--- src/rtl/ysyx_22050598_ifu_fetch.sv ---
// Instruction fetch unit: PC register, single-outstanding imem request FSM, and instruction hand-off to ID.
// Latency: instruction is presented to ID one cycle after ifu_rsp_valid; at most one request is in flight.
// Backpressure: ifu_req_addr is held while ifu_req_ready=0; the fetched instruction is held in HOLD while if_ready=0.
//
// Optional feature macro: YSYX_22050598_IFU_BPU_EN
//   defined   -> next PC = pc + bpu_pc_add_op when prdt_taken, else pc + 4
//   undefined -> next PC = pc + 4, if_prdt_taken tied low, predictor inputs ignored
//
// Ports:
//   clk, rst                       core clock, asynchronous active-high reset
//   ifu_req_valid/ready/addr       instruction memory request channel (addr = PC)
//   ifu_rsp_valid/inst             instruction memory response, one pulse per accepted request
//   bpu_inst, bpu_pc_add_op,       static predictor: instruction out, offset and taken flag in
//   prdt_taken
//   if_valid/ready, if_pc,         fetched instruction hand-off to ID
//   if_inst, if_prdt_taken
//   ex_flush, ex_flush_pc          redirect from EXU
module ysyx_22050598_ifu_fetch #(
  parameter logic [63:0] RESET_PC = 64'h8000_0000
) (
  input  logic        clk,
  input  logic        rst,
  output logic        ifu_req_valid,
  input  logic        ifu_req_ready,
  output logic [63:0] ifu_req_addr,
  input  logic        ifu_rsp_valid,
  input  logic [31:0] ifu_rsp_inst,
  output logic [31:0] bpu_inst,
  input  logic [63:0] bpu_pc_add_op,
  input  logic        prdt_taken,
  output logic        if_valid,
  input  logic        if_ready,
  output logic [63:0] if_pc,
  output logic [31:0] if_inst,
  output logic        if_prdt_taken,
  input  logic        ex_flush,
  input  logic [63:0] ex_flush_pc
);

  typedef enum logic [1:0] {
    S_IDLE = 2'd0,
    S_REQ  = 2'd1,
    S_WAIT = 2'd2,
    S_HOLD = 2'd3
  } state_e;

  localparam logic [31:0] NOP_INST = 32'h0000_0013;

  state_e      state_q, state_d;
  logic [63:0] pc_q, pc_d;
  logic [31:0] inst_q, inst_d;
  logic        drop_q, drop_d;   // a flushed request's response is still on its way back
  logic [63:0] pc_next;          // sequential or predicted successor of pc_q
  logic        use_pred;

`ifdef YSYX_22050598_IFU_BPU_EN
  assign use_pred = prdt_taken;
  assign pc_next  = pc_q + (prdt_taken ? bpu_pc_add_op : 64'd4);
`else
  logic unused_bpu;
  assign unused_bpu = ^{bpu_pc_add_op, prdt_taken};
  assign use_pred   = 1'b0;
  assign pc_next    = pc_q + 64'd4;
`endif

  always_comb begin
    state_d       = state_q;
    pc_d          = pc_q;
    inst_d        = inst_q;
    drop_d        = drop_q;
    ifu_req_valid = 1'b0;
    if_valid      = 1'b0;

    unique case (state_q)
      S_IDLE: begin
        state_d = S_REQ;
        if (ex_flush) pc_d = ex_flush_pc;
      end

      S_REQ: begin
        ifu_req_valid = 1'b1;
        if (ex_flush) pc_d = ex_flush_pc;
        if (ifu_req_ready) begin
          state_d = S_WAIT;
          // Request went out with the old PC in the same cycle as the
          // redirect: its response must be thrown away.
          if (ex_flush) drop_d = 1'b1;
        end
      end

      S_WAIT: begin
        if (ex_flush) pc_d = ex_flush_pc;
        if (ifu_rsp_valid) begin
          if (drop_q || ex_flush) begin
            drop_d  = 1'b0;
            state_d = S_REQ;
          end else begin
            inst_d  = ifu_rsp_inst;
            state_d = S_HOLD;
          end
        end else if (ex_flush) begin
          drop_d = 1'b1;
        end
      end

      S_HOLD: begin
        if_valid = ~drop_q;
        // Redirect wins over the predicted successor.
        if (ex_flush) begin
          pc_d    = ex_flush_pc;
          state_d = S_REQ;
        end else if (if_ready) begin
          pc_d    = pc_next;
          state_d = S_REQ;
        end
      end

      default: state_d = S_IDLE;
    endcase
  end

  always_ff @(posedge clk or posedge rst) begin
    if (rst) begin
      state_q <= S_IDLE;
      pc_q    <= RESET_PC;
      inst_q  <= NOP_INST;
      drop_q  <= 1'b0;
    end else begin
      state_q <= state_d;
      pc_q    <= pc_d;
      inst_q  <= inst_d;
      drop_q  <= drop_d;
    end
  end

  assign ifu_req_addr  = pc_q;
  assign bpu_inst      = inst_q;
  assign if_pc         = pc_q;
  assign if_inst       = inst_q;
  assign if_prdt_taken = (state_q == S_HOLD) && use_pred;

endmodule

--- config.mk ---
export PLATFORM = ihp-sg13g2
export DESIGN_NAME = ysyx_22050598_ifu_fetch
export DESIGN_NICKNAME = d
export VERILOG_FILES = /design/src/rtl/ysyx_22050598_ifu_fetch.sv
export SDC_FILE = /design/constraint.sdc
export NUM_CORES = 1
export LEC_CHECK = 0
export BUFFER_PORTS_ARGS = -buffer_cell sg13g2_buf_2
export CORE_MARGIN = 20
export CORE_UTILIZATION = 43
export CTS_CLUSTER_SIZE = 4
export DETAILED_ROUTE_END_ITERATION = 7
export GPL_TIMING_DRIVEN = 0
export PLACE_DENSITY = 0.91
export SETUP_SLACK_MARGIN = 0.4
export SLEW_MARGIN = 10
export SYNTH_ARGS = -nofsm -noshare
export SYNTH_HDL_FRONTEND = slang
export SYNTH_SLANG_ARGS = --single-unit
--- constraint.sdc ---
create_clock -name clk -period 2.1 [get_ports clk]
set_input_delay 0.21 -clock clk [delete_from_list [all_inputs] [get_ports clk]]
set_output_delay 0.21 -clock clk [all_outputs]
set_load 0.02 [all_outputs]
Word-level counts from Yosys, hierarchy flattened
Index checks and enable logic that the tools add are counted.
- register bits after elaboration: 99
- logic and storage cells: 40
- input bits: 167
- reductions and logical operators: 8
- equal/unequal tests: 8
- bitwise gates (word level): 2
- mux-type cells: 17
- $add $sub $neg: 1
- operators by type and width (cell ; count):
    $mux 64 ; 3
    $pmux 64 s2 ; 1
    $add 64x3->64 const B ; 1
    $mux 2 ; 5
    $reduce_and 3->1 ; 3
    $pmux 2 s4 ; 1
    $mux 1 ; 6
    $ne 3x3->1 const B ; 2
    $eq 2x2->1 const B ; 2
    $ne 2x2->1 const B ; 2
    $reduce_or 3->1 ; 1
    $eq 2x1->1 const B ; 1
    $logic_not 2->1 ; 1
    $ne 2x1->1 const B ; 1
    $not 1->1 ; 2
    $pmux 1 s2 ; 1
    $reduce_and 2->1 ; 1
    $reduce_bool 2->1 ; 1
    $logic_or 1x1->1 ; 1

Depth between registers and ports, before layout
Gate-level depths: netlist of the first run.
- word-level depth: 4
- depth in mapped cells: 9

Least setup slack after synthesis of the first run
OpenSTA, ideal clock, no wires.
- path kind: flip-flop to flip-flop
- start: reg pc_q[27], in the netlist if_pc[27]
- end: reg pc_q[56], in the netlist if_pc[56]
- period minus slack after synthesis: 1.402 ns
- setup slack: 0.698 ns
- arrival time: 1.263 ns
- required time: 1.961 ns
- path buffers: 1
- cell stages (with the launch flop): 7
- cell sequence: dfrbpq_1 > nand4_1 > nor4_2 > and4_1 > buf_8 > nand4_1 > a221oi_1
- word-level cells in the longest chain between the ends: 4
- RTL lines (item ; line ; RTL):
    from (decl) ; 50 ; logic [63:0] pc_q, pc_d;
    from (signal assigned) ; 130 ; pc_q <= pc_d;
    $add 64x3->64 ; 63 ; assign pc_next = pc_q + 64'd4;
    $mux 64 ; 112 ; end else if (if_ready) begin
    $mux 64 ; 109 ; if (ex_flush) begin
    $pmux 64 s2 ; 74 ; unique case (state_q)
No other way between the ends. The select of a mux whose other input is x is not followed.
A chain may end at the register's enable or synchronous reset.

Final worst setup path of the first run
- start: in ex_flush
- end: reg pc_q[15], in the netlist if_pc[15]
- word-level cells in the longest chain between the ends: 2
- elaborated cells between the ends (all ways): 5
- RTL lines (item ; line ; RTL):
    from (decl) ; 36 ; input logic ex_flush,
    $mux 64 (tied with other cells) ; 109 ;
    $pmux 64 s2 / $reduce_and 2->1 (equally long branches) ; -- ;
Parallel ways exist; a longest one is shown, timed or not.

==> results of run 1 <==
[cells in the mapped netlist (all sizes together)]
cell type	instances
buf	147
dfrbpq	99
nand2	60
nor2	42
nand3	37
mux2	36
o21ai	35
inv	26
nand4	24
nor3	20
a21oi	18
a221oi	18
and4	17
and2	15
a22oi	13
and3	12
xnor2	12
or4	11
nor2b	10
nand2b	8
xor2	8
nor4	7
or2	7
nand3b	5
a21o	3
or3	3
tielo	1
[stage by stage]
| step | total power (W) | utilization (%) | instances |
|---|---|---|---|
| floorplan | 0.00430 | - | 694 |
| global placement | 0.00513 | 56.3 | 989 |
| detailed placement | 0.00521 | 57.7 | 1036 |
| CTS | 0.00698 | 61.4 | 1072 |
| global route | 0.00724 | 62.0 | 1082 |
| finish | 0.00699 | 62.0 | 1082 |
[per-layer routing]
layer | track usage (%) | part of all wire (%)
Metal2 | 27.2 | 48
Metal3 | 18.0 | 46
Metal4 | 1.06 | 6.5
Metal5 | 0 | 0.20
[worst max-delay path, cell delays in order]
cell and delay [ns]:
buf_2 0.06, buf_1 0.13, buf_1 0.23, buf_1 0.17
buf_1 0.17, buf_1 0.16, buf_2 0.20, buf_1 0.13
buf_1 0.20, o21ai_1 0.11
[area by class of cell]
| type | count | area (sq um) | share of cell area (%) |
|---|---|---|---|
| sequential | 99 | 4870 | 33.1 |
| multi-input combinational | 421 | 4520 | 30.7 |
| clock inverter | 13 | 70.8 | 0.481 |
| timing repair buffer | 358 | 3160 | 21.5 |
| inverter | 26 | 143 | 0.974 |
| buffer | 147 | 1190 | 8.09 |
| tie | 1 | 7.26 | 0.0493 |
| clock buffer | 17 | 749 | 5.09 |
[flip-flops by register name, indices dropped and copies added (netlist names)]
| signal | flops |
|---|---|
| bpu_inst | 32 |
| drop_q | 1 |
| if_pc | 64 |
| state_q | 2 |
[worst paths after layout]
| check | start | cells after the start | slack, ns | end |
|---|---|---|---|---|
| worst max-delay path | ex_flush | 10 | 0.48 | if_pc[15] |
| worst min-delay path | ifu_rsp_inst[0] | 2 | 0.04 | bpu_inst[0] |
| worst max register to register | if_pc[11] | 10 | 0.50 | if_pc[39] |
| worst min register to register | bpu_inst[0] | 2 | 0.30 | bpu_inst[0] |
| max in group asynchronous | rst | 5 | 1.26 | bpu_inst[27] |
| min in group asynchronous | rst | 3 | 0.26 | bpu_inst[30] |
[report_power, final]
group	internal, W	switching, W
sequential	0.00305	0.000247
clock	0.00116	0.000604
combinational	0.000828	0.00111
total	0.00503	0.00196
[cell families after synthesis]
family	share of synthesized area, %
compound gates	8.63
xor+xnor	2.72
buf+inv	12.3
flops	45.4
mux	6.12
other cells	0.0680
simple gates	24.7
[timing repair]
action	CTS	global route
setup buffers	6	10
cloned	0	0
gates resized for setup	6	20
setup endpoints to repair	18	24
pin swaps	4	8
==> qor.yml, run 1 <==
status:
  status: "finished, violations left"
  violations: "fanout limit"
timing:
  whs_ns: 0.0448
  period_needed_ns: 1.62
  max_freq_ghz: 0.619
  clock_skew_ns: 0.00895
  rsz0062_at_grt: "yes"
  finalMaxSlewViolations: 0
  drv_fanout: 1
  worst_slack_ns: 0.484
  tightest_slew_ns: 0.411
  setup_viol: 0
  final-hold-violation-count: 0
  tns_ns: 0
  post-route-period-util_pct: 76.9
  slew_headroom_pct: 83.6
finish:
  fillers: 1219
  final_common_cell: "buf_2"
  final_cell_mix: "315 x buf_2, 180 x buf_1, 88 x dfrbpq_1, 60 x nand2_1, 41 x nor2_1"
  antenna-diode-count: 0
  layout-drive-gt1-share_pct: 33.3
  syn_to_final_growth_pct: 37.8
  fin_area_sq_mm: 0.0147
  nNetsFinal: 1238
detailed_routing:
  finalWirelength_um: 34100
  vias_per_cell: 6.01
  drtIter0Drc: 461
  route.detailed.drc: 0
  antenna_left: 0
  wl_metal2_um: 16200
  metal3RoutedLength_um: 15600
  drt_first_pass_iters: 4
  wl_per_cell_um: 31.5
  vias: 6503
  wl_metal4_um: 2230
placed_design:
  dpl.hpwl_um: 27900
  postPlaceCellArea_sq_mm: 0.0137
  place_congestion: 0.610
  portBuffers: 295
  dp_worst_setup_slack_ns: 0.0951
clocking:
  cts_tree: "built"
  cts_root_buffer: "buf_8"
  htreeDepth: 4
  clockBufferDepth: 2
  clk_pin_slew_ns: 0.03
  clkSinkCount: 99
  clk_latency_ns: 0.30
  cts_made_buffers: 17
  ctsHoldBuffers: 0
worst_setup_path:
  critical_path_class: "primary input to flip-flop"
  cp_max_fo: 8
  cp-end-kind: "flip-flop"
  start_kind: "primary input"
  critPathRequiredTime_ns: 2.27
  cp.arrival_ns: 1.78
global_routing:
  grt_pass1_wl_um: 48700
  grt-ovfl-total: 0
  grt_max_degree: 17
  grt_antenna_before_repair: 0
  grt.total_usage_pct: 11.3
  grt_pass1_vias: 6323
synth:
  yosys.area.top_type: "dfrbpq_1"
  synth_top_area_share_pct: 45.4
  yosysSeqAreaShare_pct: 45.4
  ys_top_cells_by_area: "dfrbpq_1 45%, buf_1 8.8%, mux2_1 6.1%, nand2_1 4.1%, nand3_1 3.1%"
  synthesis.nets: 861
  syn_area_sq_mm: 0.0107
  syn_avg_cell_area_sq_um: 15.4
  netlist_instances: 694
  ys_warn_count: 1
  synth_cell_types: 34
  synth_seq_cells: 99
power:
  p_leak_nw: 674
  vdd_drop_max_mv: 7.65
  p_per_area_mw_per_mm2: 475
hold_path:
  hp-class: "primary input to flip-flop"
die:
  rows: 40
  fp.dieArea_sq_mm: 0.0390
  taps: 0
  pin_count: 362
  start_util_pct: 45.0
  die_y_um: 198
  die_w_um: 198
  coreArea_sq_mm: 0.0237
flow_run:
  max_cap_violations: 0
Power figures use the tool's default switching activity.
==> run 2, diff against run 1 <==
ABC_AREA = 1   (was default)
CORE_UTILIZATION = 47   (was 43)
PLACE_DENSITY = 0.95   (was 0.91)
clock period = 1.5 ns   (was 2.1 ns; I/O delays follow)
==> qor.yml, run 2 <==
synth:
  synth_top_area_share_pct: 46.0  # +0.62 points
  synth_seq_cells: 99  # unchanged
  synth_xor_area_share_pct: 3.31  # +0.59 points
  ys_warn_count: 1  # unchanged
  synthesis.nets: 894  # +3.8%
  ys.flop_type: "dfrbpq_1"
  synthMuxAreaShare_pct: 5.34  # -0.78 points
  synth-compound-area-share_pct: 17.2  # +8.6 points
  synth_comb_area_leader: "compound AO/OA/AOI/OAI gates"
  syn_area_sq_mm: 0.0105  # -1.3%
  synth_simple_gate_area_share_pct: 14.0  # -11 points
  synth_most_common_cell: "buf_1"
  synthTopCellsByCount: "123 x buf_1, 101 x o21ai_1, 99 x dfrbpq_1, 82 x inv_1, 66 x nand2_1"
  yosys.area.top_type: "dfrbpq_1"
  syn_avg_cell_area_sq_um: 14.5  # -5.8%
  yosysSeqAreaShare_pct: 46.0  # +0.62 points
  ys_top_cells_by_area: "dfrbpq_1 46%, o21ai_1 8.7%, buf_1 8.5%, mux2_1 5.3%, nand2_1 4.5%"
  netlist_instances: 727  # +4.8%
  synth_cell_types: 31  # -8.8%
global_routing:
  grt_antenna_before_repair: 0  # unchanged
  grt_pass1_wl_um: 54000  # +11%
  grt_max_degree: 17  # unchanged
  grt_pass1_vias: 6691  # +5.8%
  grt.total_usage_pct: 13.4  # +2.2 points
  grt-ovfl-total: 0  # unchanged
timing:
  finalMaxSlewViolations: 0  # unchanged
  max_freq_ghz: 0.362
  post-route-period-util_pct: 184
  worst_slack_ns: -1.26  # -1.75 ns
  slew_headroom_pct: 80.2  # -3.4 points
  tns_ns: -52.65  # -52.65 ns
  drv_fanout: 1  # unchanged
  period_needed_ns: 2.76
  tightest_slew_ns: 0.496  # +0.0855 ns
  setup_viol: 56  # +56
  rsz0062_at_grt: "yes"
  clock_skew_ns: 0.0115  # +0.00251 ns
  final-hold-violation-count: 0  # unchanged
clocking:
  clk_latency_ns: 0.30  # about the same
  htreeDepth: 4  # unchanged
  clk_pin_slew_ns: 0.03  # about the same
  clkSinkCount: 99  # unchanged
  clockBufferDepth: 2  # unchanged
  cts_root_buffer: "buf_8"
  cts_made_buffers: 17  # unchanged
  cts_tree: "built"
placed_design:
  portBuffers: 294  # -0.34%
  dpl.hpwl_um: 27400  # -1.8%
  place_congestion: 0.578  # -5.2%
worst_setup_path:
  r2r_slack_ns: -1.26  # -1.76 ns
  crit_path_frequent_cell: "buf_1"
  worst_path_max_delay_cell: "dfrbpq_2"
  cp_max_fo: 2  # -6
  cp.arrival_ns: 2.91  # +1.13 ns
  critPathRequiredTime_ns: 1.65  # -0.62 ns
  critical_path_class: "flip-flop to flip-flop"
  critical-path-max-stage-delay_ns: 0.19  # -0.04 ns
  crit_family: "buffers and inverters"
  start_kind: "flip-flop"
  cp-end-kind: "flip-flop"
  crit_buf_inv: 19  # +10
die:
  rows: 38  # -5.0%
  die_y_um: 190  # -4.0%
  taps: 0  # unchanged
  die_w_um: 190  # -4.0%
  coreArea_sq_mm: 0.0214  # -9.6%
  start_util_pct: 49.1  # +4.1 points
  pin_count: 362  # unchanged
  fp.dieArea_sq_mm: 0.0360  # -7.8%
hold_path:
  hp-class: "primary input to flip-flop"
detailed_routing:
  metal3RoutedLength_um: 15800  # +1.4%
  vias_per_cell: 6.31  # +5.1%
  vias: 7861  # +21%
  route.detailed.drc: 0  # unchanged
  finalWirelength_um: 43700  # +28%
  wl_metal2_um: 21100  # +30%
  drtIter0Drc: 1016  # +120%
  drt_first_pass_iters: 4  # unchanged
  wl_metal4_um: 6540  # +190%
  antenna_left: 0  # unchanged
  highest_layer: "Metal5"
  wl_per_cell_um: 35.1  # +11%
finish:
  antenna-diode-count: 0  # unchanged
  syn_to_final_growth_pct: 60.1
  final_cell_mix: "323 x buf_2, 237 x buf_1, 101 x o21ai_1, 94 x dfrbpq_1, 83 x inv_1"
  layout-drive-gt1-share_pct: 38.6  # +5.4 points
  final_common_cell: "buf_2"
  largest_reg_flops: 64  # unchanged
  nNetsFinal: 1401  # +13%
power:
  p_per_area_mw_per_mm2: 825  # +74%
  vdd_drop_max_mv: 19.3  # +150%
  p_total_w: 0.0139  # +99%
  p_leak_nw: 481  # -29%
status:
  violations: "fanout limit, setup timing"
  status: "finished, violations left"
flow_run:
  max_cap_violations: 0  # unchanged
-- run 2: changes by cell type after synthesis, sizes merged, moves of 12 or more --
| cell | change |
|---|---|
| a21o | +22 |
| a21oi | +27 |
| a221oi | -13 |
| and2 | -13 |
| and4 | -17 |
| buf | -16 |
| inv | +57 |
| nand3 | -16 |
| nand4 | -14 |
| o21ai | +66 |
| xnor2 | +12 |
-- run 2: cell families (layout without fill, tap and decap cells) --
logic type | count (synthesis) | in the layout
buf+inv | 215 | 733
compound gates | 185 | 185
simple gates | 172 | 172
flops | 99 | 99
mux | 31 | 31
xor+xnor | 24 | 24
other cells | 1 | 1
-- run 2: final timing paths --
kind,from,end,cells past startpoint
worst max-delay path,if_pc[4],if_pc[18],27
worst min-delay path,ex_flush_pc[3],if_pc[3],3
worst max register to register,if_pc[4],if_pc[18],27
worst min register to register,bpu_inst[0],bpu_inst[0],2
max in group asynchronous,rst,bpu_inst[15],5
min in group asynchronous,rst,if_pc[63],3
-- run 2: power by group --
part           internal [W]  total [W]  switching, W
Sequential          0.00487    0.00560      0.000729
Combinational       0.00251    0.00583       0.00331
Clock               0.00162    0.00249      0.000871
-- run 2: tightest hold or removal path, stage by stage --
cell     delay, ns
buf_2         0.06
nand2_2       0.03
a21oi_2       0.04
-- run 2: area by class of cell --
class	instances	area, sq um
plain buffers	132	1260
clock buffers	17	749
clock inverters	13	70.8
fillers	737	4580
inverters	83	523
multi-input cells	412	4470
flip-flops and latches	99	4860
tie cells	1	7.26
repair buffers	488	4920
-- run 2: repair_timing --
action,in CTS,in global routing
hold buffers,3,0
setup endpoints to repair,90,87
setup buffers,99,46
endpoints found under the hold margin,3,0
pin swaps,23,42
resized for setup,99,106
-- run 2: routing by layer --
layer	vias to the layer above	GRT usage (%)
Metal1	3423	-
Metal2	3638	36.6
Metal3	771	18.0
Metal4	29	1.43
Metal5	-	0.0291
-- run 2: metrics by stage --
stage	utilization, %	std cells	instance area (sq um)	setup WS [ns]	hold WS (ns)
finish	78.6	1245	16900	-1.26	0.0216
detailed placement	63.5	1067	13600	-1.27	0.292
floorplan	-	727	10600	-0.824	0.231
CTS	73.4	1199	15700	-0.899	0.0117
global route	78.6	1245	16900	-1.40	0.00371
global placement	61.9	1021	13300	-1.25	0.278
